--- src/rtl/imem_loader.sv ---
// imem_loader: loads a length-prefixed byte stream into the instruction memory
// and holds the fetch stage in reset until the image is complete.
// Optional trailing checksum byte: define IMEM_LOADER_CHECKSUM_EN.
module imem_loader #(
   parameter int ADDR_W   = 8,
   parameter int DATA_W   = 16,
   parameter bit HI_FIRST = 1'b1
) (
   input  logic              clk,
   input  logic              reset,
   input  logic              start,
   input  logic [7:0]        rxData,
   input  logic              rxValid,
   output logic              rxReady,
   output logic              memWrEn,
   output logic [ADDR_W-1:0] memAddr,
   output logic [DATA_W-1:0] memData,
   output logic              fetchHold,
   output logic              loadDone,
   output logic              loadErr
);

   localparam logic [2:0] S_IDLE = 3'd0;
   localparam logic [2:0] S_LEN  = 3'd1;
   localparam logic [2:0] S_B0   = 3'd2;
   localparam logic [2:0] S_B1   = 3'd3;
   localparam logic [2:0] S_WR   = 3'd4;
   localparam logic [2:0] S_DONE = 3'd6;
`ifdef IMEM_LOADER_CHECKSUM_EN
   localparam logic [2:0] S_CHK  = 3'd5;
`endif

   logic [2:0]        state_q, state_d;
   logic [8:0]        index_q, index_d;
   logic [8:0]        count_q, count_d;
   logic [7:0]        byte0_q, byte0_d;
   logic [ADDR_W-1:0] addr_q, addr_d;
   logic [DATA_W-1:0] data_q, data_d;
   logic              wr_en_q, wr_en_d;
   logic              ready_q, ready_d;
   logic              hold_q, hold_d;
   logic              done_q, done_d;
`ifdef IMEM_LOADER_CHECKSUM_EN
   logic [7:0]        sum_q, sum_d;
   logic              err_q, err_d;
`endif

   logic        accept;
   logic        last_word;
   logic [15:0] word;

   assign accept    = rxValid & ready_q;
   assign last_word = (index_q == count_q - 9'd1);
   assign word      = HI_FIRST ? {byte0_q, rxData} : {rxData, byte0_q};

   // NOTE: every next-state variable gets a default first so no latch is inferred.
   always_comb begin
      state_d = state_q;
      index_d = index_q;
      count_d = count_q;
      byte0_d = byte0_q;
      addr_d  = addr_q;
      data_d  = data_q;
`ifdef IMEM_LOADER_CHECKSUM_EN
      sum_d   = sum_q;
      err_d   = err_q;
`endif
      case (state_q)
         S_IDLE, S_DONE: begin
            if (start) begin
               state_d = S_LEN;
               index_d = 9'd0;
`ifdef IMEM_LOADER_CHECKSUM_EN
               sum_d   = 8'd0;
               err_d   = 1'b0;
`endif
            end
         end
         S_LEN: begin
            if (accept) begin
               // A zero count byte encodes a full 256-word image.
               count_d = (rxData == 8'd0) ? 9'd256 : {1'b0, rxData};
               state_d = S_B0;
            end
         end
         S_B0: begin
            if (accept) begin
               byte0_d = rxData;
`ifdef IMEM_LOADER_CHECKSUM_EN
               sum_d   = sum_q + rxData;
`endif
               state_d = S_B1;
            end
         end
         S_B1: begin
            if (accept) begin
               data_d  = DATA_W'(word);
               addr_d  = index_q[ADDR_W-1:0];
`ifdef IMEM_LOADER_CHECKSUM_EN
               sum_d   = sum_q + rxData;
`endif
               state_d = S_WR;
            end
         end
         S_WR: begin
            if (last_word) begin
`ifdef IMEM_LOADER_CHECKSUM_EN
               state_d = S_CHK;
`else
               state_d = S_DONE;
`endif
            end else begin
               index_d = index_q + 9'd1;
               state_d = S_B0;
            end
         end
`ifdef IMEM_LOADER_CHECKSUM_EN
         S_CHK: begin
            if (accept) begin
               err_d   = (8'(sum_q + rxData) != 8'd0);
               state_d = S_DONE;
            end
         end
`endif
         default: state_d = S_IDLE;
      endcase

      // Outputs are decoded from the next state so they are registered alongside it.
      ready_d = (state_d == S_LEN) || (state_d == S_B0) || (state_d == S_B1);
`ifdef IMEM_LOADER_CHECKSUM_EN
      ready_d = ready_d || (state_d == S_CHK);
`endif
      wr_en_d = (state_d == S_WR);
      hold_d  = (state_d != S_DONE);
      done_d  = (state_d == S_DONE);
   end

   // NOTE: sequential state uses non-blocking assignments only.
   always_ff @(posedge clk) begin
      if (reset) begin
         state_q <= S_IDLE;
         index_q <= 9'd0;
         count_q <= 9'd0;
         byte0_q <= 8'd0;
         addr_q  <= '0;
         data_q  <= '0;
         wr_en_q <= 1'b0;
         ready_q <= 1'b0;
         hold_q  <= 1'b1;
         done_q  <= 1'b0;
      end else begin
         state_q <= state_d;
         index_q <= index_d;
         count_q <= count_d;
         byte0_q <= byte0_d;
         addr_q  <= addr_d;
         data_q  <= data_d;
         wr_en_q <= wr_en_d;
         ready_q <= ready_d;
         hold_q  <= hold_d;
         done_q  <= done_d;
      end
   end

`ifdef IMEM_LOADER_CHECKSUM_EN
   always_ff @(posedge clk) begin
      if (reset) begin
         sum_q <= 8'd0;
         err_q <= 1'b0;
      end else begin
         sum_q <= sum_d;
         err_q <= err_d;
      end
   end
   assign loadErr = err_q;
`else
   assign loadErr = 1'b0;
`endif

   assign rxReady   = ready_q;
   assign memWrEn   = wr_en_q;
   assign memAddr   = addr_q;
   assign memData   = data_q;
   assign fetchHold = hold_q;
   assign loadDone  = done_q;

endmodule

--- config.mk ---
export PLATFORM = ihp-sg13g2
export DESIGN_NAME = imem_loader
export DESIGN_NICKNAME = d
export VERILOG_FILES = /design/src/rtl/imem_loader.sv
export SDC_FILE = /design/constraint.sdc
export NUM_CORES = 1
export LEC_CHECK = 0
export ABC_AREA = 1
export BUFFER_PORTS_ARGS = -buffer_cell sg13g2_buf_2
export CAP_MARGIN = 25
export CORE_ASPECT_RATIO = 0.8
export CORE_MARGIN = 22
export CORE_UTILIZATION = 45
export CTS_BUF_LIST = sg13g2_buf_16
export DETAILED_ROUTE_END_ITERATION = 8
export HOLD_SLACK_MARGIN = 0.05
export PLACE_DENSITY = 0.64
export SYNTH_ARGS = -nofsm -noshare
export SYNTH_HDL_FRONTEND = slang
export SYNTH_SLANG_ARGS = --single-unit
--- constraint.sdc ---
create_clock -name clk -period 1.9 [get_ports clk]
set_clock_uncertainty 0.2 [all_clocks]
set_input_delay 0 -clock clk [delete_from_list [all_inputs] [get_ports clk]]
set_output_delay 0 -clock clk [all_outputs]
set_load 0.01 [all_outputs]
==> impl_metrics.json, run 1 <==
{
  "run_status": "finished with violations",
  "violations": "fanout limit",
  "synthSimpleGateAreaFrac_pct": 19.42,
  "cts_resized": 0,
  "cp.arrival_ps": 1610,
  "cp_num_buf_inv": 3,
  "drive_gt1_share_pct": 15.91,
  "synth_comb_area_leader": "simple AND/OR/NAND/NOR gates",
  "final_util_pct": 62.39,
  "synth_cell_types": 24,
  "cts_tree": "built",
  "rsz0062_at_grt": "no",
  "start_util_pct": 45.76,
  "grt_overflow_total": 0,
  "grt_pass1_vias": 2536,
  "dieArea_mm2": 0.02284,
  "pre_cts_ws_ps": 175.8,
  "crit_type": "reg2reg",
  "taps": 0,
  "drtIter0Drc": 118,
  "critical-path-top-cell-by-count": "nor2_2",
  "grt_usage_pct": 6.102,
  "reg2reg_depth": 13,
  "fmax_mhz": 579.4,
  "power_uw": 3629,
  "slowest_stage": "dfrbpq_1",
  "final_nets": 491,
  "r2r_start": "count_q[1]$_SDFFE_PP0P_",
  "hold_violations": 0,
  "r2r_end": "index_q[3]$_SDFFE_PP0P_",
  "required_ps": 1790,
  "ctsHtreeMaxLevel": 4,
  "stdcell_count": 484,
  "grt_antenna_before_repair": 0,
  "fillers": 581,
  "drt-pass1-iter-count": 4,
  "num_antenna_cells": 0,
  "setup_slack_ps": 174.0,
  "numCtsBuffers": 17,
  "grt_max_degree": 17,
  "synth_xor_area_share_pct": 2.820,
  "hold_end": "memAddr[7]$_SDFFE_PP0P_",
  "drtAntennaViolNets": 0,
  "synth_compound_area_share_pct": 15.93,
  "synthCells": 340,
  "route.detailed.drc": 0,
  "seq_area_frac_synth_pct": 54.25,
  "fin_setup_tns_ps": 0,
  "final_max_slew_viol_count": 0,
  "vias": 2488,
  "hp-class": "reg2reg",
  "core-area_mm2": 0.01125,
  "cts_max_path_buffers": 2,
  "post_drt_wl_per_cell_um": 20.17,
  "area_delta_synth_final_pct": 36.34,
  "max_cap_viol_count": 0,
  "syn_area_mm2": 0.005147,
  "cp_slowest_stage_delay_ps": 220,
  "num_rows": 25,
  "crit_chain": "nor2_2 -> nand4_1 -> buf_2 -> nor2_2 -> xnor2_1 -> xnor2_1 -> nor2_1 -> nand2_2 -> buf_1 -> nand2_2 -> inv_4 -> nor2_2 -> nor2_2",
  "viasPerCell": 5.140,
  "synth.area.mux_share_pct": 0,
  "clock_latency_ps": 210,
  "ir_worst_vdd_v": 0.02128,
  "final.min_clock_period_ps": 1726,
  "dp_cells": 446,
  "worstHoldStart": "memAddr[7]$_SDFFE_PP0P_",
  "dp_hpwl_mm": 7.474,
  "maxSlewHeadroom_pct": 89.21,
  "grt_pass1_wl_mm": 15.52,
  "p_leak_uw": 0.3116,
  "avgSynthCellArea_um2": 15.14,
  "drv_fanout": 1,
  "fin_crit_sh_pct": 90.84,
  "ios": 41,
  "clock-root-buffer": "buf_16",
  "setup_viol": 0,
  "crit_start": "count_q[1]$_SDFFE_PP0P_",
  "die_w_um": 163.6,
  "cts_num_sinks": 57,
  "setup.worst_path.end_class": "flop",
  "clkTransAtPathRegs_ps": 20,
  "path_delay_family": "simple AND/OR/NAND/NOR gates",
  "power_density_mw_per_mm2": 517.1,
  "yosys_warnings": 1,
  "reg2reg_slack_ps": 170,
  "hold_depth": 2,
  "worstPathMaxFanout": 6,
  "ys_ff_latch": 57,
  "die_h_um": 139.7,
  "worst_setup_path_start_kind": "flop",
  "gp_congestion": 0.4874,
  "worst_pin_slew_ps": 270.6,
  "portBuffers": 39,
  "finalWirelength_mm": 9.763
}
==> power by group <==
part           switching, uW  internal (uW)
Sequential              15.6           1660
Clock                    467           1300
Combinational            116           75.8
==> layout make-up <==
cell class	count	area [um^2]	share of cell area [%]
sequential	57	2792	39.79
multi-input combinational	218	1965	28.00
clock buffer	17	771.1	10.99
timing repair buffer	78	756.6	10.78
tie	58	420.9	5.998
inverter	49	274.0	3.904
clock inverter	7	38.10	0.5429
==> synthesized netlist by cell type <==
master     n  share of area [%]
tiehi      1               0.14
nand2_1   41                5.8
a21o_1     1               0.25
nand2_2    2               0.42
and2_1     1               0.18
dfrbpq_1  57                 54
nand2b_1   3               0.53
nor2_2    15                3.2
o21ai_1   43                7.6
xor2_1     1               0.28
inv_2      1               0.14
xnor2_1    9                2.5
inv_4      1               0.21
buf_1     14                2.0
nor3_1     9                1.6
nor2b_1    2               0.35
nor2b_2    1               0.25
nand4_1    3               0.63
nor4_1     1               0.21
nor2_1    21                3.0
nand3_1   19                3.3
inv_1     47                5.0
tielo      1               0.14
a21oi_1   46                8.1
==> worst max-delay path by stage <==
stage	slack (ps)	endpoint	depth (start not counted)
6_report	170	index_q[3]$_SDFFE_PP0P_	13
5_1_grt	50	index_q[3]$_SDFFE_PP0P_	13
4_1_cts	140	index_q[3]$_SDFFE_PP0P_	12
3_5_place_dp	180	index_q[3]$_SDFFE_PP0P_	12
3_3_place_gp	250	index_q[3]$_SDFFE_PP0P_	12
2_1_floorplan	430	index_q[1]$_SDFFE_PP0P_	11
==> through the flow <==
stage,hold WS (ps),cell area [um^2]
6_report,82.89,7018
3_5_place_dp,18.70,5988
3_3_place_gp,14.35,5988
5_1_grt,97.70,7018
4_1_cts,87.66,7009
2_1_floorplan,-147.3,5554
==> cells in the final DEF (no fill, tap or decap), types with 2 or more instances in the layout <==
| cell | count |
|---|---|
| buf_2 | 40 |
| buf_16 | 17 |
| nor2_1 | 21 |
| tiehi | 57 |
| xnor2_1 | 9 |
| nand2_1 | 41 |
| dfrbpq_1 | 57 |
| nand4_1 | 3 |
| nand2_2 | 2 |
| nor2_2 | 15 |
| a21oi_1 | 46 |
| o21ai_1 | 43 |
| buf_1 | 25 |
| inv_1 | 54 |
| nor3_1 | 9 |
| nor2b_1 | 2 |
| nand2b_1 | 3 |
| nand3_1 | 19 |
| dlygate4sd3_1 | 13 |
==> cells by family after synthesis <==
kind of cell / after synthesis
xor gates and xnor gates: 10
other: 2
AOI/OAI and AO/OA: 90
DFF: 57
buffers and inverters: 63
and+or+nand+nor: 118
==> metal layers <==
metal	part of all wire (%)	vias up	routed length, um	track usage, %
Metal5	0	-	0	0
Metal3	47	50	4613	10.27
Metal1	-	1373	-	-
Metal4	3.2	0	309	0.01998
Metal2	50	1065	4839	14.59
==> sequential cells by signal (all words and copies together) (netlist names), 3 cells and up <==
name and count:
memData 16, state_q 3, count_q 9, memAddr 8, index_q 9, byte0_q 8
==> worst min-delay path, delay by kind of cell (launching register included) <==
| family | cells | cell delay [ps] |
|---|---|---|
| compound gates | 1 | 50 |
| buf+inv | 1 | 30 |
| flops | 1 | 170 |
==> timing repair <==
item / in CTS / in global routing
hold endpoints to repair: 35 / 0
setup endpoints to repair: 0 / 3
setup buffers: 0 / 1
hold buffers: 13 / 0
No activity file was read; power rests on OpenSTA's default activity.
==> inputs of run 2 (changes only) <==
--- a/config.mk
+++ b/config.mk
@@ -14,7 +14,7 @@
 export CTS_BUF_LIST = sg13g2_buf_16
 export DETAILED_ROUTE_END_ITERATION = 8
 export HOLD_SLACK_MARGIN = 0.05
-export PLACE_DENSITY = 0.64
+export PLACE_DENSITY = 0.66
 export SYNTH_ARGS = -nofsm -noshare
 export SYNTH_HDL_FRONTEND = slang
 export SYNTH_SLANG_ARGS = --single-unit
==> run 2 against run 1 <==
Clock-buffer cell count is the same. Hold slack is essentially flat. First-iteration DRC count grew 14%. Largest power group unchanged. The run still ends with fanout limit unresolved.
==> impl_metrics.json, run 2 (same netlist as run 1, synthesis figures left out) <==
{
  "cts_resized": 0,
  "reg2reg_slack_ps": 170,
  "final_max_slew_viol_count": 0,
  "setup_viol": 0,
  "cts_max_path_buffers": 2,
  "finalWirelength_mm": 9.906,
  "run_status": "finished with violations",
  "rsz0062_at_grt": "no",
  "die_w_um": 163.6,
  "wl_metal2_mm": 5.420,
  "start_util_pct": 45.76,
  "vias": 2445,
  "fin_setup_tns_ps": 0,
  "cts_tree": "built",
  "final_nets": 489,
  "worst_pin_slew_ps": 209.2,
  "taps": 0,
  "crit_type": "reg2reg",
  "drive_gt1_share_pct": 15.98,
  "max_cap_viol_count": 0,
  "final_util_pct": 62.31,
  "hold_depth": 2,
  "clock_power_share_pct": 48.9,
  "clkTransAtPathRegs_ps": 20,
  "worstHoldStart": "byte0_q[2]$_SDFFE_PP0P_",
  "violations": "fanout limit",
  "cp.arrival_ps": 1610,
  "pwr-share-seq_pct": 46.0,
  "fmax_mhz": 577.2,
  "grt_pass1_vias": 2551,
  "dp_hpwl_mm": 7.451,
  "drt-pass1-iter-count": 4,
  "num_antenna_cells": 0,
  "p_leak_uw": 0.3103,
  "worstPathMaxFanout": 7,
  "hold_violations": 0,
  "portBuffers": 39,
  "dr_wl_metal3_mm": 4.408,
  "grt_pass1_wl_mm": 15.59,
  "r2r_end": "index_q[6]$_SDFFE_PP0P_",
  "reg2reg_depth": 11,
  "ctsHtreeMaxLevel": 4,
  "num_rows": 25,
  "viasPerCell": 5.073,
  "worst_setup_path_start_kind": "flop",
  "die_h_um": 139.7,
  "final.min_clock_period_ps": 1732,
  "r2r_start": "count_q[1]$_SDFFE_PP0P_",
  "grt_antenna_before_repair": 0,
  "switching_share_pct": 16.66,
  "post_drt_wl_per_cell_um": 20.55,
  "ir_worst_vdd_v": 0.008263,
  "fin_crit_sh_pct": 91.18,
  "core-area_mm2": 0.01125,
  "top_layer": "Metal4",
  "power_density_mw_per_mm2": 518.4,
  "finalInstanceArea_mm2": 0.007009,
  "p_comb_share_pct": 5.1,
  "clock_latency_ps": 210,
  "cts_num_sinks": 57,
  "hold_end": "memData[10]$_SDFFE_PP0P_",
  "p_switching_uw": 605.3,
  "hp-class": "reg2reg",
  "required_ps": 1780,
  "wl_metal4_um": 76,
  "grt_usage_pct": 6.124,
  "area_delta_synth_final_pct": 36.17,
  "clock-root-buffer": "buf_16",
  "grt_max_degree": 17,
  "drv_fanout": 1,
  "setup.worst_path.end_class": "flop",
  "drtIter0Drc": 134,
  "route.detailed.drc": 0,
  "largest_reg_flops": 16,
  "drtAntennaViolNets": 0,
  "placed_area_mm2": 0.005988,
  "ios": 41,
  "p_int_uw": 3028,
  "maxSlewHeadroom_pct": 91.65,
  "gp_congestion": 0.4866,
  "layout_common_cells": "dfrbpq_1 (57), tiehi (57), inv_1 (54)",
  "grt_overflow_total": 0,
  "dieArea_mm2": 0.02284,
  "numCtsBuffers": 17
}
[run 2: through the flow]
step / setup slack, ps / hold WS, ps / std cells / total power [uW]
global placement: 276.3 / 8.756 / 445 / 1849
detailed placement: 209.4 / 12.58 / 445 / 1851
floorplan: 431.4 / -147.3 / 396 / 1802
finish: 167.5 / 83.25 / 482 / 3633
global route: 38.09 / 105.2 / 482 / 3726
CTS: 168.1 / 89.38 / 482 / 3656
[run 2: area by class of cell]
class | instances | area, um^2
tie cells | 58 | 420.9
clock inverters | 7 | 38.10
inverters | 49 | 274.0
clock buffers | 17 | 771.1
fillers | 599 | 4240
multi-input cells | 218 | 1965
repair buffers | 76 | 747.5
flip-flops and latches | 57 | 2792
[run 2: power by group through the flow]
stage	Combinational (uW)	Clock, uW	Sequential (uW)
CTS	183	1800	1670
detailed placement	167	0	1680
global placement	165	0	1680
floorplan	122	0	1680
finish	185	1780	1670
global route	207	1840	1670
[run 2: worst max-delay path by stage]
stage | start | endpoint
final | count_q[1]$_SDFFE_PP0P_ | index_q[6]$_SDFFE_PP0P_
after global routing | count_q[1]$_SDFFE_PP0P_ | index_q[6]$_SDFFE_PP0P_
after CTS | count_q[1]$_SDFFE_PP0P_ | index_q[6]$_SDFFE_PP0P_
after detailed placement | count_q[1]$_SDFFE_PP0P_ | index_q[7]$_SDFFE_PP0P_
after global placement | count_q[1]$_SDFFE_PP0P_ | index_q[7]$_SDFFE_PP0P_
after floorplan | count_q[1]$_SDFFE_PP0P_ | index_q[1]$_SDFFE_PP0P_
[run 2: worst max-delay path: stages (launching register included)]
cell,delay (ps)
dfrbpq_1,220
nor2_2,90
nand4_1,200
nor2_2,130
xnor2_1,170
xnor2_1,100
nor2_1,80
nand2_2,130
buf_1,130
nand3_1,50
nand2_1,50
nor2_1,70
[run 2: timing repair]
item / CTS / global route
endpoints found under the hold margin: 34 / 0
hold buffers: 13 / 0
setup buffers: 0 / 0
[run 2: metal layers]
layer   global-route usage [%]  vias up
Metal1                       -     1373
Metal2                   15.23     1051
Metal3                   9.870       21
Metal4                       0        0
Metal5                       0        -
==> inputs of run 3 (changes only) <==
--- a/config.mk
+++ b/config.mk
@@ -14,7 +14,7 @@
 export CTS_BUF_LIST = sg13g2_buf_16
 export DETAILED_ROUTE_END_ITERATION = 8
 export HOLD_SLACK_MARGIN = 0.05
-export PLACE_DENSITY = 0.66
+export PLACE_DENSITY = 0.72
 export SYNTH_ARGS = -nofsm -noshare
 export SYNTH_HDL_FRONTEND = slang
 export SYNTH_SLANG_ARGS = --single-unit
==> run 3 against run 2 <==
The flow still finishes with violations (fanout limit). Largest cell class unchanged. Cell count is 0.62% lower. Critical endpoint is now index_q[2]$_SDFFE_PP0P_. Register-to-register slack better by 50 ps. Via count is 3.4% higher.
==> impl_metrics.json, run 3 (same netlist as run 1, synthesis figures left out) <==
{
  "run_status": "finished with violations",
  "violations": "fanout limit",
  "worstPathMaxFanout": 6,
  "reg2reg_depth": 11,
  "drtIter0Drc": 149,
  "layout_common_cells": "dfrbpq_1 (57), tiehi (57), inv_1 (54)",
  "setup_slack_ps": 216.5,
  "vias": 2528,
  "final.min_clock_period_ps": 1684,
  "maxSlewHeadroom_pct": 91.85,
  "core-area_mm2": 0.01125,
  "hold_violations": 0,
  "max_cap_viol_count": 0,
  "clock-root-buffer": "buf_16",
  "fmax_mhz": 594.0,
  "cts_tree": "built",
  "grt_max_degree": 17,
  "pre_cts_ws_ps": 247.3,
  "wl_metal2_mm": 5.391,
  "fillers": 607,
  "critPathCapture": "index_q[2]$_SDFFE_PP0P_",
  "crit_start": "count_q[1]$_SDFFE_PP0P_",
  "worst_setup_path_start_kind": "flop",
  "dieArea_mm2": 0.02284,
  "hold_depth": 2,
  "r2r_end": "index_q[2]$_SDFFE_PP0P_",
  "rsz0062_at_grt": "no",
  "grt_usage_pct": 6.207,
  "final_max_slew_viol_count": 0,
  "final_util_pct": 61.97,
  "final_nets": 486,
  "drive_gt1_share_pct": 15.87,
  "grt_antenna_before_repair": 0,
  "crit_type": "reg2reg",
  "worstHoldStart": "memAddr[5]$_SDFFE_PP0P_",
  "numCtsBuffers": 17,
  "drv_fanout": 1,
  "gp_congestion": 0.4863,
  "p_leak_uw": 0.3095,
  "cp.arrival_ps": 1570,
  "grt_pass1_wl_mm": 15.80,
  "clock_latency_ps": 220,
  "setup_viol": 0,
  "cts_num_sinks": 57,
  "ir_worst_vdd_v": 0.01136,
  "grt_pass1_vias": 2611,
  "cts_setup_buffers": 0,
  "power_density_mw_per_mm2": 518.9,
  "hp-class": "reg2reg",
  "portBuffers": 39,
  "finalWirelength_mm": 10.15,
  "viasPerCell": 5.278,
  "ios": 41,
  "num_rows": 25,
  "drtAntennaViolNets": 0,
  "area_delta_synth_final_pct": 35.42,
  "dr_wl_metal3_mm": 4.372,
  "required_ps": 1780,
  "dp_hpwl_mm": 7.374,
  "largest_reg_flops": 16,
  "clkTransAtPathRegs_ps": 20,
  "r2r_start": "count_q[1]$_SDFFE_PP0P_",
  "setup.worst_path.end_class": "flop",
  "grt_overflow_total": 0,
  "post_drt_wl_per_cell_um": 21.18,
  "cts_max_path_buffers": 2,
  "fin_crit_sh_pct": 88.61,
  "holdWs_ps": 82.83,
  "reg2reg_slack_ps": 220,
  "route.detailed.drc": 0,
  "worst_pin_slew_ps": 204.4,
  "drt-pass1-iter-count": 4,
  "taps": 0,
  "fin_setup_tns_ps": 0,
  "ctsHtreeMaxLevel": 4,
  "start_util_pct": 45.76,
  "die_w_um": 163.6,
  "top_layer": "Metal5",
  "wl_metal4_um": 364,
  "die_h_um": 139.7,
  "num_antenna_cells": 0
}
==> run 3: changes by cell type in the layout (fill, tap and decap cells not counted) <==
cell,delta
buf_4,-1
dlygate4sd3_1,-1
buf_1,-1
==> run 3: cell type report <==
class	instances	area (um^2)	share of cell area [%]
inverters	49	274.0	3.930
clock buffers	17	771.1	11.06
repair buffers	73	709.4	10.18
multi-input cells	218	1965	28.19
tie cells	58	420.9	6.039
flip-flops and latches	57	2792	40.06
clock inverters	7	38.10	0.5466
==> run 3: report_power, final <==
part	switching (uW)	total (uW)	internal [uW]
clock	461	1760	1300
sequential	15.9	1670	1660
combinational	114	186	72.5
==> run 3: worst max-delay path, cell delays in order, from the launching register on <==
cell,delay (ps)
dfrbpq_1,230
nor2_2,90
nand4_1,200
nor2_2,130
xnor2_1,150
xnor2_1,90
nor2_1,80
nand2_2,110
buf_1,130
nand3_1,50
nand2_1,60
nor2_2,50
==> run 3: timing repair <==
item	in CTS	in global routing
hold buffers	12	0
gates resized for setup	0	0
hold endpoints to repair	35	0
==> run 3: how the worst min path moves through the flow <==
stage                                   end  slack (ps)
global route        memAddr[1]$_SDFFE_PP0P_         100
finish              memAddr[5]$_SDFFE_PP0P_          80
floorplan           count_q[8]$_SDFFE_PP0P_        -150
global placement    index_q[0]$_SDFFE_PP0P_          -2
CTS                 memAddr[5]$_SDFFE_PP0P_          90
detailed placement  index_q[0]$_SDFFE_PP0P_          -2
==> run 3: stage by stage <==
step / instances / power, uW / instance area, um^2
5_1_grt: 479 / 3715 / 6971
6_report: 479 / 3617 / 6971
4_1_cts: 479 / 3633 / 6971
3_5_place_dp: 443 / 1851 / 5966
3_3_place_gp: 443 / 1849 / 5966
2_1_floorplan: 396 / 1802 / 5554
==> run 3: per-layer routing <==
metal / GRT usage (%) / up-vias
Metal5: 0 / -
Metal4: 0.2998 / 5
Metal3: 9.716 / 66
Metal2: 15.51 / 1097
Metal1: - / 1360
